[config.mk]
export PLATFORM = asap7
export DESIGN_NAME = add8_share_ctrl
export DESIGN_NICKNAME = d
export VERILOG_FILES = /design/src/rtl/add8_share_ctrl.sv
export SDC_FILE = /design/constraint.sdc
export NUM_CORES = 1
export LEC_CHECK = 0
export ABC_AREA = 1
export BUFFER_PORTS_ARGS = -buffer_cell BUFx2_ASAP7_75t_R
export CAP_MARGIN = 5
export CORE_MARGIN = 2
export CORE_UTILIZATION = 50
export CORNER = BC
export DETAILED_ROUTE_END_ITERATION = 10
export PLACE_DENSITY = 0.75
export RECOVER_POWER = 25
export SLEW_MARGIN = 20
export SYNTH_ARGS = -nofsm -noshare
export SYNTH_HDL_FRONTEND = slang
export SYNTH_SLANG_ARGS = --single-unit
[constraint.sdc]
# times in ps, capacitances in fF
create_clock -name clk -period 400 [get_ports clk]
set_input_delay 80 -clock clk [delete_from_list [all_inputs] [get_ports clk]]
set_output_delay 80 -clock clk [all_outputs]
set_load 1 [all_outputs]
[src/rtl/add8_share_ctrl.sv]
// -----------------------------------------------------------------------------
// add8_share_ctrl
//   Arbitrates NREQ requesters onto a single shared 8-bit ripple-carry adder
//   (add8, gate-level, no carry-in) and sequences add / subtract operations
//   through it. Subtract takes two passes: a negate pass (~B + 1), then an
//   add pass. Results leave through a registered valid/ready channel.
//
// Ports
//   clk        system clock
//   rst        synchronous, active-high reset
//   req_valid  [NREQ]    request pending, one bit per requester
//   req_ready  [NREQ]    one-hot accept pulse to the winning requester
//   req_a      [NREQ*W]  operand A, requester i at [i*W +: W]
//   req_b      [NREQ*W]  operand B, same packing
//   req_sub    [NREQ]    1 = A-B, 0 = A+B
//   rsp_valid            result valid
//   rsp_ready            consumer accepts result
//   rsp_id     [IDW]     index of the requester owning the result
//   rsp_sum    [W]       result modulo 2^W
//   rsp_cout             add: carry-out; sub: 1 when A >= B
//
// Build option
//   ADD8_SHARE_FIXED_PRIO_EN : lowest requesting index always wins; no
//   rotating pointer is kept.
// -----------------------------------------------------------------------------

// Gate-level 8-bit ripple-carry adder without carry-in.
module add8 (
    input  logic [7:0] a_i,
    input  logic [7:0] b_i,
    output logic [7:0] sum_o,
    output logic       cout_o
);
    logic [8:0] c;

    assign c[0] = 1'b0;

    for (genvar g = 0; g < 8; g++) begin : g_fa
        assign sum_o[g]  = a_i[g] ^ b_i[g] ^ c[g];
        assign c[g+1]    = (a_i[g] & b_i[g]) | (c[g] & (a_i[g] ^ b_i[g]));
    end

    assign cout_o = c[8];
endmodule

module add8_share_ctrl #(
    parameter int NREQ = 4,
    parameter int W    = 8,
    parameter int IDW  = 2
) (
    input  logic              clk,
    input  logic              rst,
    input  logic [NREQ-1:0]   req_valid,
    output logic [NREQ-1:0]   req_ready,
    input  logic [NREQ*W-1:0] req_a,
    input  logic [NREQ*W-1:0] req_b,
    input  logic [NREQ-1:0]   req_sub,
    output logic              rsp_valid,
    input  logic              rsp_ready,
    output logic [IDW-1:0]    rsp_id,
    output logic [W-1:0]      rsp_sum,
    output logic              rsp_cout
);

    typedef enum logic [1:0] {
        IDLE = 2'd0,
        NEG  = 2'd1,
        ADD  = 2'd2,
        RESP = 2'd3
    } state_t;

    state_t         state_q, state_d;
    logic [W-1:0]   a_q, a_d;
    logic [W-1:0]   b_q, b_d;
    logic           sub_q, sub_d;
    logic [IDW-1:0] id_q, id_d;
    logic           c1_q, c1_d;
    logic           rsp_valid_q, rsp_valid_d;
    logic [IDW-1:0] rsp_id_q, rsp_id_d;
    logic [W-1:0]   rsp_sum_q, rsp_sum_d;
    logic           rsp_cout_q, rsp_cout_d;
`ifndef ADD8_SHARE_FIXED_PRIO_EN
    logic [IDW-1:0] rr_ptr_q, rr_ptr_d;
`endif

    // Arbitration results
    logic           found;
    logic [IDW-1:0] win;
    logic [W-1:0]   win_a, win_b;
    logic           win_sub;

    // Shared adder
    logic [7:0]     add_a, add_b, add_sum;
    logic           add_cout;

    add8 u_add8 (
        .a_i    (add_a),
        .b_i    (add_b),
        .sum_o  (add_sum),
        .cout_o (add_cout)
    );

    // Winner search: first set bit upward from the base index, wrapping.
    always_comb begin
        int unsigned base;
        int unsigned idx;
        found   = 1'b0;
        win     = '0;
        win_a   = '0;
        win_b   = '0;
        win_sub = 1'b0;
`ifdef ADD8_SHARE_FIXED_PRIO_EN
        base = 0;
`else
        base = 32'(rr_ptr_q);
`endif
        for (int unsigned i = 0; i < NREQ; i++) begin
            idx = (base + i) % NREQ;
            if (!found && req_valid[idx]) begin
                found   = 1'b1;
                win     = IDW'(idx);
                win_a   = req_a[idx*W +: W];
                win_b   = req_b[idx*W +: W];
                win_sub = req_sub[idx];
            end
        end
    end

    always_comb begin
        state_d     = state_q;
        a_d         = a_q;
        b_d         = b_q;
        sub_d       = sub_q;
        id_d        = id_q;
        c1_d        = c1_q;
        rsp_valid_d = rsp_valid_q;
        rsp_id_d    = rsp_id_q;
        rsp_sum_d   = rsp_sum_q;
        rsp_cout_d  = rsp_cout_q;
`ifndef ADD8_SHARE_FIXED_PRIO_EN
        rr_ptr_d    = rr_ptr_q;
`endif
        req_ready   = '0;
        add_a       = '0;
        add_b       = '0;

        case (state_q)
            IDLE: begin
                if (found) begin
                    // No accept while reset is asserted: the capture would be
                    // thrown away and the requester would lose its request.
                    req_ready[win] = !rst;
                    a_d     = win_a;
                    b_d     = win_b;
                    sub_d   = win_sub;
                    id_d    = win;
                    state_d = win_sub ? NEG : ADD;
                end
            end
            NEG: begin
                add_a   = ~b_q;
                add_b   = 8'h01;
                b_d     = add_sum;
                c1_d    = add_cout;
                state_d = ADD;
            end
            ADD: begin
                add_a       = a_q;
                add_b       = b_q;
                rsp_sum_d   = add_sum;
                // Negating B=0 carries out; that carry means "no borrow".
                rsp_cout_d  = sub_q ? (c1_q | add_cout) : add_cout;
                rsp_id_d    = id_q;
                rsp_valid_d = 1'b1;
                state_d     = RESP;
            end
            RESP: begin
                if (rsp_ready) begin
                    rsp_valid_d = 1'b0;
`ifndef ADD8_SHARE_FIXED_PRIO_EN
                    rr_ptr_d    = (id_q == IDW'(NREQ - 1)) ? '0 : id_q + 1'b1;
`endif
                    state_d     = IDLE;
                end
            end
            default: state_d = IDLE;
        endcase
    end

    always_ff @(posedge clk) begin
        if (rst) begin
            state_q     <= IDLE;
            a_q         <= '0;
            b_q         <= '0;
            sub_q       <= 1'b0;
            id_q        <= '0;
            c1_q        <= 1'b0;
            rsp_valid_q <= 1'b0;
            rsp_id_q    <= '0;
            rsp_sum_q   <= '0;
            rsp_cout_q  <= 1'b0;
`ifndef ADD8_SHARE_FIXED_PRIO_EN
            rr_ptr_q    <= '0;
`endif
        end else begin
            state_q     <= state_d;
            a_q         <= a_d;
            b_q         <= b_d;
            sub_q       <= sub_d;
            id_q        <= id_d;
            c1_q        <= c1_d;
            rsp_valid_q <= rsp_valid_d;
            rsp_id_q    <= rsp_id_d;
            rsp_sum_q   <= rsp_sum_d;
            rsp_cout_q  <= rsp_cout_d;
`ifndef ADD8_SHARE_FIXED_PRIO_EN
            rr_ptr_q    <= rr_ptr_d;
`endif
        end
    end

    assign rsp_valid = rsp_valid_q;
    assign rsp_id    = rsp_id_q;
    assign rsp_sum   = rsp_sum_q;
    assign rsp_cout  = rsp_cout_q;

endmodule

==> summary.md, run 1 <==
| Metric | Value |
|---|---|
| Sum Neg Setup Slack | 0 ps |
| Max Cap Viol | 0 |
| Slowest cell on the critical path | DFFHQNx2 |
| Seq/Total Area, Yosys | a little under a fifth |
| CTS tree | done |
| Share of the cycle needed by the critical path after routing | 96.31% |
| Yosys reg bits | 36 |
| WL/cell | about 2 um |
| Highest Signal Layer | M5 |
| Synthesized area | 55.03 um2 |
| Share of cells above drive strength 1 | between 40% and 50% |
| Number of global-route vias before repair | 4302 |
| M4 wire len | 135 um |
| # rows | 38 |
| Peak supply drop | 5.254 mV |
| FF-to-FF End | state_q[1]$_SDFFE_PP0P_ |
| Area share of fa/ha/maj cells after synthesis | 0% |
| Routed wire length | between 1000 and 1500 um |
| CTS clk-pin slew, worst paths | approximately 25 ps |
| Worst Reg-to-Reg Cells | 12 |
| Filler cell count | 640 |
| Min Tclk post-route | about 390 ps |
| CP Launch Type | register |
| Setup crit start | rr_ptr_q[0]$_SDFFE_PP0P_ |
| Worst-margin pin slew | between 150 and 200 ps |
| Die X | between 10 and 15 um |
| DRC violations left | 0 |
| Core ar. | between 100 and 150 um2 |
| Mapped Nets | 577 |
| Critical-path maximum fanout | 10 |
| Initial drt markers | between 100 and 150 |
| DR pass1 iterations | 2 |
| Total vias in the final route | approximately 4.5k |
| Setup crit end kind | output port |
| Worst R2R Start | rr_ptr_q[0]$_SDFFE_PP0P_ |
| Initial cell density of the core | ~50% |
| Cells after synthesis | between 500 and 600 |
| Simple-gate share of the synthesized area | between 20% and 30% |
| Die H | 14.49 um |
| Main combinational cell family by area after synthesis | compound AO/OA/AOI/OAI gates |
| Final Cell Area | ~63 um2 |
| Path category of the worst min-delay check | reg -> reg |
| Critical Path AT | ~300 ps |
| Antenna Nets Post-Route | 0 |
| Maximum clock frequency | between 2 and 3 GHz |
| Post-DP HPWL | 1061 um |
| Yosys warns | 1 |
| Slew Limit Fails | 0 |
| Crit path cell chain | INVx2, NOR2x1, AO21x1, AND2x2, NAND2x1, NAND2x1, NOR2x1, AND2x2, INVx2, NOR2x1, AND2x2, BUFx2 |
| Post-Route Skew | between 3 and 4 ps |
| Final hold violation count | 0 |
| R2R setup slack | between 80 and 90 ps |
| Slowest Stage Delay on Critical Path | approximately 53 ps |
| Unique masters post-synth | 36 |
| RSZ-0062 raised after global routing | false |
| Crit Path Category | reg -> out |
| All-Layer GR Usage | around 7.3% |
| Clock root cell | BUFx2 |
| Layout area overhead | 15.00% |
| Setup-failing EPs final | 0 |
| Cell Pwr Density | between 10000 and 15000 nW/um2 |
| Complex-gate fraction of the synthesized area | around two fifths |
| Clk Latency, worst-skew pair | between 30 and 40 ps |
| Min-delay src | sub_q$_SDFFE_PP0P_ |
| DRT M2 WL | just under 500 um |
| Hold_buf cts | 0 |
| First-pass GRT wire length | about 2100 um |
| I/O Buffers | 90 |
| Placer congestion estimate | 0.5807 |
| I/O pin cnt | a little over 90 |
| End point of the critical path | req_ready[1] |
| Placed Area | a little over 60 um2 |
| Post-DR vias/cell | just under 7 |
| CTS sink cnt | 36 |
| Clock Tree Buf Depth | 2 |
| N_diodes | 0 |
| Pin count of the biggest net entering global routing | 69 |
| Leak | 39.27 nW |
| DIE AREA | between 200 and 250 um2 |
| Nets | 656 |
| Rel. slew slack | ~41% |
| Htree depth | 2 |
| Status | complete, no violations |
| TritonCTS Buffers | 5 |
| WL M3 | 600 um |
| Syn Area/Cell | roughly 0.11 um2 |
| Global route overflow | 0 |
| XOR/XNOR share of the synthesized area | roughly 3.2% |
| Hold path depth | 1 |
| WP data required | approximately 320 ps |
logic make-up (layout without fill, tap and decap cells):
logic type / Yosys count / in the layout
AND/OR/NAND/NOR: 167 / 167
buffers and inverters: 82 / 162
AO/OA/AOI/OAI: 206 / 206
XOR/XNOR: 11 / 11
flip-flops: 36 / 36
cells in the mapped netlist (all sizes together):
master | number | area (um2)
AND2 | 82 | 7.173
AND3 | 17 | 1.502
AO21 | 76 | 6.678
AO22 | 4 | 0.5249
AO221 | 3 | 0.4374
AO32 | 1 | 0.1166
AOI21 | 50 | 5.832
AOI211 | 1 | 0.1750
AOI22 | 3 | 0.4374
AOI221 | 9 | 1.837
BUF | 29 | 2.260
DFFHQN | 36 | 10.50
INV | 53 | 2.464
NAND2 | 23 | 2.070
NOR2 | 35 | 3.120
NOR3 | 1 | 0.1604
OA21 | 21 | 2.143
OA211 | 6 | 0.6998
OAI21 | 15 | 1.750
OAI22 | 17 | 2.479
OR2 | 3 | 0.2624
OR4 | 5 | 0.5103
OR5 | 1 | 0.1166
XNOR2 | 7 | 1.137
XOR2 | 4 | 0.6415
cell usage in the layout, fill, tap and decap left out, drive strengths merged:
cell type | netlist | layout
AND2 | 82 | 82
AND3 | 17 | 17
AO21 | 76 | 76
AO22 | 4 | 4
AO221 | 3 | 3
AO32 | 1 | 1
AOI21 | 50 | 50
AOI211 | 1 | 1
AOI22 | 3 | 3
AOI221 | 9 | 9
BUF | 29 | 108
DFFHQN | 36 | 36
INV | 53 | 54
NAND2 | 23 | 23
NOR2 | 35 | 35
NOR3 | 1 | 1
OA21 | 21 | 21
OA211 | 6 | 6
OAI21 | 15 | 15
OAI22 | 17 | 17
OR2 | 3 | 3
OR4 | 5 | 5
OR5 | 1 | 1
XNOR2 | 7 | 7
XOR2 | 4 | 4
how the worst min path moves through the flow:
| stage | to | slack [ps] |
|---|---|---|
| final | sub_q$_SDFFE_PP0P_ | 38 |
| after global placement | sub_q$_SDFFE_PP0P_ | 37 |
| after CTS | sub_q$_SDFFE_PP0P_ | 37 |
| after global routing | sub_q$_SDFFE_PP0P_ | 40 |
| after detailed placement | sub_q$_SDFFE_PP0P_ | 37 |
| after floorplan | sub_q$_SDFFE_PP0P_ | 34 |
per-stage QoR:
step | setup slack, ps | std cells | power (mW) | hold WS (ps) | util, %
after floorplan | 72.91 | 502 | 0.5951 | 34.47 | -
after global placement | 37.01 | 647 | 0.6565 | 36.63 | 58.21
after detailed placement | 32.00 | 647 | 0.6613 | 36.56 | 58.21
after CTS | 0.002054 | 655 | 0.7423 | 37.41 | 58.92
after global routing | 0.6413 | 658 | 0.7693 | 39.51 | 59.18
final | 14.77 | 658 | 0.7419 | 37.76 | 59.18
registers in the layout, summed over array words and instances, names as in the netlist:
| register | cells |
|---|---|
| b_q | 8 |
| c1_q | 1 |
| rsp_valid | 1 |
| a_q | 8 |
| rr_ptr_q | 2 |
| rsp_id | 2 |
| sub_q | 1 |
| state_q | 2 |
| id_q | 2 |
| rsp_sum | 8 |
| rsp_cout | 1 |
where the power goes:
group          leakage [nW]  switching, mW  internal (mW)
combinational          32.8          0.239          0.203
clock                 0.538         0.0465         0.0383
sequential             5.92         0.0246          0.190
total                  39.3          0.310          0.432
routing by layer:
layer / global-route usage, % / vias to the layer above
M1: - / 1875
M5: 2.771 / 0
M2: 15.82 / 2356
M3: 14.04 / 232
M4: 3.138 / 61
M7: 0 / -
M6: 0 / 0
worst max-delay path: cells and delay by family, from the launching register on:
| kind | cells | cell delay [ps] |
|---|---|---|
| and+or+nand+nor | 8 | 139 |
| AOI/OAI and AO/OA | 1 | 18 |
| DFF | 1 | 53 |
| buffers and inverters | 3 | 54 |
layout make-up:
class	count	area [um2]	area share [%]
clock inverter	1	0.07290	0.1152
inverter	53	2.479	3.917
timing repair buffer	101	7.509	11.87
tap	76	2.216	3.502
sequential	36	10.53	16.64
multi-input combinational	384	39.80	62.90
clock buffer	7	0.6707	1.060
timing repair:
item,CTS,global route
setup buffers,0,3
endpoints found under the setup margin,2,3
gates resized for setup,1,2
No activity file was read; power rests on OpenSTA's default activity.
==> inputs of run 2 (changes only) <==
--- a/config.mk
+++ b/config.mk
@@ -12,4 +12,5 @@
 export CORE_UTILIZATION = 50
 export CORNER = BC
+export CTS_CLUSTER_SIZE = 28
 export DETAILED_ROUTE_END_ITERATION = 10
 export PLACE_DENSITY = 0.75
==> constraint.sdc (replaced) <==
# times in ps, capacitances in fF
create_clock -name clk -period 400 [get_ports clk]
set_input_delay 40 -clock clk [delete_from_list [all_inputs] [get_ports clk]]
set_output_delay 40 -clock clk [all_outputs]
set_load 1 [all_outputs]
==> run 2 against run 1 <==
Power is 1.1% lower. Die area unchanged. Via count rose by 2.6%. Non-clock buffer count fell by 3. Routed wire length is 0.39% higher. Clock skew down 0.61 ps. Final cell count is 0.46% lower. Flip-flop and latch count unchanged. Sequential share of layout area grew 0.069 points. Critical path type unchanged. Critical endpoint unchanged. Largest cell class unchanged.
==> summary.md, run 2 (synthesized netlist as in run 1, its figures left out) <==
| Metric | Value |
|---|---|
| Status | complete, no violations |
| Peak supply drop | approximately 5.2 mV |
| Total vias in the final route | roughly 4.6k |
| Slew Limit Fails | 0 |
| Post-Route Skew | between 2 and 3 ps |
| Setup crit end kind | output port |
| Global route overflow | 0 |
| Leak | approximately 39 nW |
| Gate power share | just under 60% |
| I/O Buffers | 90 |
| Nets | roughly 650 |
| Critical-path maximum fanout | 35 |
| Worst-margin pin slew | ~180 ps |
| Layout area overhead | 14.36% |
| WL/cell | slightly below 2 um |
| R2R setup slack | between 80 and 90 ps |
| DR pass1 iterations | 4 |
| Commonest non-fill, non-tap cell in the layout | BUFx2 |
| CTS clk-pin slew, worst paths | roughly 25 ps |
| Min Tclk post-route | 367.3 ps |
| Maximum clock frequency | between 2 and 3 GHz |
| Hold_buf cts | 0 |
| Pwr Total | around 0.73 mW |
| First-pass GRT wire length | between 2000 and 2500 um |
| Rel. slew slack | between 40% and 50% |
| Share of cells above drive strength 1 | a little over two fifths |
| Clock root cell | BUFx2 |
| Share of the cycle needed by the critical path after routing | around 92% |
| Switching Fraction | 42.45% |
| Setup WS pre-CTS | 50.16 ps |
| Initial cell density of the core | 51.46% |
| Clock Tree Buf Depth | 2 |
| DRC violations left | 0 |
| Clk Latency, worst-skew pair | a little under 40 ps |
| Psw | approximately 0.31 mW |
| WP data required | about 360 ps |
| Worst Setup Slack, final | between 30 and 40 ps |
| Number of cells on the critical path | 13 |
| Slowest Stage Delay on Critical Path | 58 ps |
| Filler cell count | between 500 and 600 |
| Final hold violation count | 0 |
| Cell internal pwr | roughly 0.42 mW |
| N_diodes | 0 |
| Setup crit start | rr_ptr_q[0]$_SDFFE_PP0P_ |
| DIE AREA | between 200 and 250 um2 |
| Routed wire length | about 1300 um |
| Path category of the worst min-delay check | in -> reg |
| RSZ-0062 raised after global routing | false |
| CTS tree | done |
| CP Launch Type | register |
| Worst R2R Start | rr_ptr_q[0]$_SDFFE_PP0P_ |
| # rows | 38 |
| TritonCTS Buffers | 5 |
| CP most frequent cell | NAND2x1 |
| CTS sink cnt | 36 |
| CP bufs+invs | 5 |
| Commonest cells after routing, fill and taps aside | BUFx2, AND2x2, AO21x1, AOI21x1, INVx1 |
| Setup-failing EPs final | 0 |
| Htree depth | 2 |
| I/O pin cnt | 91 |
| All-Layer GR Usage | under 10% |
| Slowest cell on the critical path | DFFHQNx2 |
| Cell Pwr Density | 11660 nW/um2 |
| Initial drt markers | 85 |
| Die H | between 10 and 15 um |
| End point of the critical path | req_ready[1] |
| Clock Power Share | approximately a tenth |
| Max Cap Viol | 0 |
| Pin count of the biggest net entering global routing | 67 |
| Die X | between 10 and 15 um |
| Placer congestion estimate | 0.5648 |
| Sum Neg Setup Slack | 0 ps |
| Core ar. | approximately 110 um2 |
| Top cell family by delay on the critical path | simple AND/OR/NAND/NOR gates |
| Sequential Power Share | between 20% and 30% |
| Antenna Nets Post-Route | 0 |
| Number of global-route vias before repair | ~4.3k |
| Post-DP HPWL | approximately 1100 um |
| Critical Path AT | between 300 and 400 ps |
| Worst Reg-to-Reg Cells | 13 |
| Post-DR vias/cell | a little over 7 |
| FF-to-FF End | state_q[1]$_SDFFE_PP0P_ |
| Crit path cell chain | BUFx3, AOI21x1, INVx1, NAND2x1, INVx1, NAND2x1, NAND2x1, NOR2x1, AND2x2, INVx2, NOR2x1, AND2x2, BUFx2 |
| Crit Path Category | reg -> out |
==> run 2: cell types whose count changed in the layout (fill, tap and decap cells not counted) <==
cell,delta
DFFHQNx2,-1
DFFHQNx1,+1
BUFx2,-2
INVx1,+1
INVx2,-1
BUFx4f,+2
BUFx12,-1
BUFx3,-2
==> run 2: how the worst min path moves through the flow <==
stage	start	to	slack, ps	cells after the start
floorplan	sub_q$_SDFFE_PP0P_	sub_q$_SDFFE_PP0P_	34	1
global placement	sub_q$_SDFFE_PP0P_	sub_q$_SDFFE_PP0P_	36	1
detailed placement	sub_q$_SDFFE_PP0P_	sub_q$_SDFFE_PP0P_	36	1
CTS	rsp_ready	rsp_valid$_SDFFE_PP0P_	21	3
global route	rsp_ready	rsp_valid$_SDFFE_PP0P_	20	3
finish	rsp_ready	rsp_valid$_SDFFE_PP0P_	21	3
==> run 2: timing repair <==
action	CTS	global route
setup endpoints to repair	0	2
setup buffers	0	1
gates resized for setup	0	1
==> run 2: tightest hold or removal path: stages <==
cell,delay (ps)
BUFx2,12
AO21x1,15
AOI21x1,7
==> run 2: per-stage QoR <==
| step | cell area [um2] | utilization [%] | std cells | hold slack, ps |
|---|---|---|---|---|
| 2_1_floorplan | 55.02 | - | 502 | 34.47 |
| 3_3_place_gp | 62.15 | 58.13 | 646 | 36.00 |
| 3_5_place_dp | 62.15 | 58.13 | 646 | 36.42 |
| 4_1_cts | 62.83 | 58.75 | 654 | 21.07 |
| 5_1_grt | 62.93 | 58.85 | 655 | 20.16 |
| 6_report | 62.93 | 58.85 | 655 | 21.49 |
==> run 2: power by group through the flow <==
| stage | Clock (mW) | Sequential (mW) | Combinational, mW |
|---|---|---|---|
| after floorplan | 0 | 0.217 | 0.378 |
| after global placement | 0 | 0.223 | 0.431 |
| after detailed placement | 0 | 0.224 | 0.436 |
| after CTS | 0.0775 | 0.218 | 0.437 |
| after global routing | 0.0821 | 0.220 | 0.458 |
| final | 0.0771 | 0.218 | 0.438 |
==> run 2: cell type report <==
type	instances	area, um2	area share [%]
Clock buffer	7	0.5978	0.9500
Clock inverter	1	0.07290	0.1158
Inverter	53	2.464	3.916
Multi-Input combinational cell	384	39.80	63.25
Sequential cell	36	10.51	16.71
Tap cell	76	2.216	3.522
Timing Repair Buffer	98	7.261	11.54
==> run 2: per-layer routing <==
metal	vias up	routed length, um	global-route usage [%]
M4	61	141	2.970
M6	0	0	0
M1	1868	-	-
M7	-	0	0
M2	2434	468	15.69
M5	0	65	2.370
M3	278	619	14.74
==> inputs of run 3 (changes only) <==
- CELL_PAD_IN_SITES_DETAIL_PLACEMENT: default -> 0
- CELL_PAD_IN_SITES_GLOBAL_PLACEMENT: default -> 1
- CORE_UTILIZATION: 50 -> 43
- PLACE_DENSITY: 0.75 -> default
- PLACE_DENSITY_LB_ADDON: default -> 0.1
==> run 3 against run 2 <==
Clock-buffer cell count unchanged. Clock power increased by 22%. Maximum frequency decreased by 3.6%. Routed wire length increased by 3.2%. Final cell count increased by 0.61%. Worst hold slack got worse by 1.8 ps. Die area increased by 12%. Critical path depth decreased by 1. Via count decreased by 3.2%. Flip-flop and latch count unchanged. Highest routed layer unchanged.
==> summary.md, run 3 (synthesized netlist as in run 1, its figures left out) <==
| Metric | Value |
|---|---|
| Post-DR vias/cell | a little under 7 |
| Rel. slew slack | a little under two fifths |
| Cell internal pwr | 0.4425 mW |
| Commonest non-fill, non-tap cell in the layout | BUFx2 |
| Path category of the worst min-delay check | in -> reg |
| Number of cells on the critical path | 12 |
| Initial drt markers | a little under 70 |
| Routed wire length | 1335 um |
| CP Launch Type | register |
| Final cell count without fillers | approximately 660 |
| Critical Path AT | 341 ps |
| # rows | 41 |
| R2R setup slack | approximately 90 ps |
| Clock Tree Buf Depth | 2 |
| Filler cell count | just over 700 |
| Placer congestion estimate | around 0.54 |
| All-Layer GR Usage | a little under 7% |
| Pin count of the biggest net entering global routing | 69 |
| DIE AREA | approximately 230 um2 |
| Post-Route Skew | ~2.5 ps |
| Cell Pwr Density | around 12000 nW/um2 |
| Core ar. | about 120 um2 |
| Critical-path maximum fanout | 15 |
| Post-CTS Setup Inserts | 0 |
| CTS sink cnt | 36 |
| I/O pin cnt | 91 |
| Placed cells | 652 |
| TritonCTS Buffers | 5 |
| Status | complete, no violations |
| Layout area overhead | 14.81% |
| Crit path cell chain | BUFx3, NOR2x1, AOI21x1, AND2x2, AO21x2, AO21x1, NOR2x1, AO21x2, NOR2x1, INVx1, AND2x2, BUFx2 |
| Setup-failing EPs final | 0 |
| Maximum clock frequency | ~2.6 GHz |
| Nets | roughly 650 |
| Clk Latency, worst-skew pair | about 41 ps |
| Clock root cell | BUFx4 |
| Crit Path Category | reg -> out |
| Sequential Power Share | approximately 30% |
| Commonest cells after routing, fill and taps aside | BUFx2, AND2x2, AO21x1, AOI21x1, INVx1 |
| DRC violations left | 0 |
| Final hold violation count | 0 |
| Min Tclk post-route | about 380 ps |
| Max Cap Viol | 0 |
| Htree depth | 2 |
| Slowest Stage Delay on Critical Path | between 50 and 60 ps |
| WP data required | about 360 ps |
| Worst hold slack | 19.67 ps |
| Worst Reg-to-Reg Cells | 7 |
| Sum Neg Setup Slack | 0 ps |
| Share of the cycle needed by the critical path after routing | 95.27% |
| Global route overflow | 0 |
| Post-DP HPWL | around 1100 um |
| Leak | approximately 39 nW |
| Number of global-route vias before repair | about 4.2k |
| CP most frequent cell | NOR2x1 |
| Final Cell Area | between 60 and 70 um2 |
| Top cell family by delay on the critical path | compound AO/OA/AOI/OAI gates |
| CTS clk-pin slew, worst paths | between 15 and 20 ps |
| Hold path depth | 3 |
| Psw | 0.3062 mW |
| Die H | 15.31 um |
| Peak supply drop | 5.907 mV |
| Switching Fraction | between 40% and 50% |
| Placed Area | ~62 um2 |
| Die X | 15.31 um |
| I/O Buffers | 90 |
| Hold_buf cts | 0 |
| Worst-margin pin slew | 200.7 ps |
| RSZ-0062 raised after global routing | false |
| Slowest cell on the critical path | DFFHQNx2 |
| N_diodes | 0 |
| Utilization after layout | between 50% and 60% |
| Antenna Nets Post-Route | 0 |
| CTS tree | done |
| Initial cell density of the core | ~44% |
| Total vias in the final route | between 4k and 5k |
| Slew Limit Fails | 0 |
| Setup crit end kind | output port |
| CP bufs+invs | 3 |
| Gate power share | approximately 58% |
| Clock Power Share | roughly 13% |
| DR pass1 iterations | 2 |
| First-pass GRT wire length | roughly 2100 um |
| WL/cell | between 2 and 2.5 um |
| Share of cells above drive strength 1 | about two fifths |
## run 3: changes by cell type in the layout (fill, tap and decap cells not counted), sizes merged
| cell | delta |
|---|---|
| BUF | -1 |
| INV | -1 |
## run 3: power groups by stage
stage | Sequential [mW] | Clock [mW] | Combinational, mW
after CTS | 0.223 | 0.0960 | 0.435
after detailed placement | 0.228 | 0 | 0.434
final | 0.223 | 0.0938 | 0.432
after floorplan | 0.217 | 0 | 0.378
after global placement | 0.228 | 0 | 0.431
after global routing | 0.225 | 0.0993 | 0.455
## run 3: area by class of cell
cell class              instances  area [um2]  area share (%)
multi-input cells             384       39.80           63.00
flip-flops and latches         36       10.53           16.66
repair buffers                 97       7.173           11.35
inverters                      53       2.464           3.900
well taps                      82       2.391           3.785
clock buffers                   7      0.8165           1.292
## run 3: worst register-to-register path: stages (launching register included)
cell and delay (ps):
DFFHQNx1 65, INVx1 53, NOR2x1 45, INVx2 36, AND2x2 37, INVx1 24, OA21x2 22, OA211x2 26
## run 3: per-stage QoR
step	total power, mW	worst slack, ps
after floorplan	0.5951	127.0
after global placement	0.6586	59.83
after detailed placement	0.6616	54.40
after CTS	0.7537	6.146
after global routing	0.7795	4.803
final	0.7488	18.92
## run 3: final timing paths
| kind | start | to |
|---|---|---|
| setup / recovery | rr_ptr_q[0]$_SDFFE_PP0P_ | req_ready[3] |
| hold / removal | rsp_ready | rsp_valid$_SDFFE_PP0P_ |
| setup reg to reg | state_q[1]$_SDFFE_PP0P_ | b_q[4]$_SDFFE_PP0P_ |
| hold reg to reg | sub_q$_SDFFE_PP0P_ | sub_q$_SDFFE_PP0P_ |
## run 3: what timing repair did
action                                 in CTS  in global routing
endpoints found under the hold margin       0                  0
setup endpoints to repair                   0                  2
resized for setup                           0                  2
## run 3: routing by layer
metal	wire, um	vias to the layer above	share of wire [%]	GRT usage (%)
M2	523	2370	39	14.96
M1	-	1865	-	-
M3	601	207	45	13.32
M7	0	-	0	0
M4	141	50	11	3.384
M6	0	0	0	0
M5	68	0	5.1	2.426
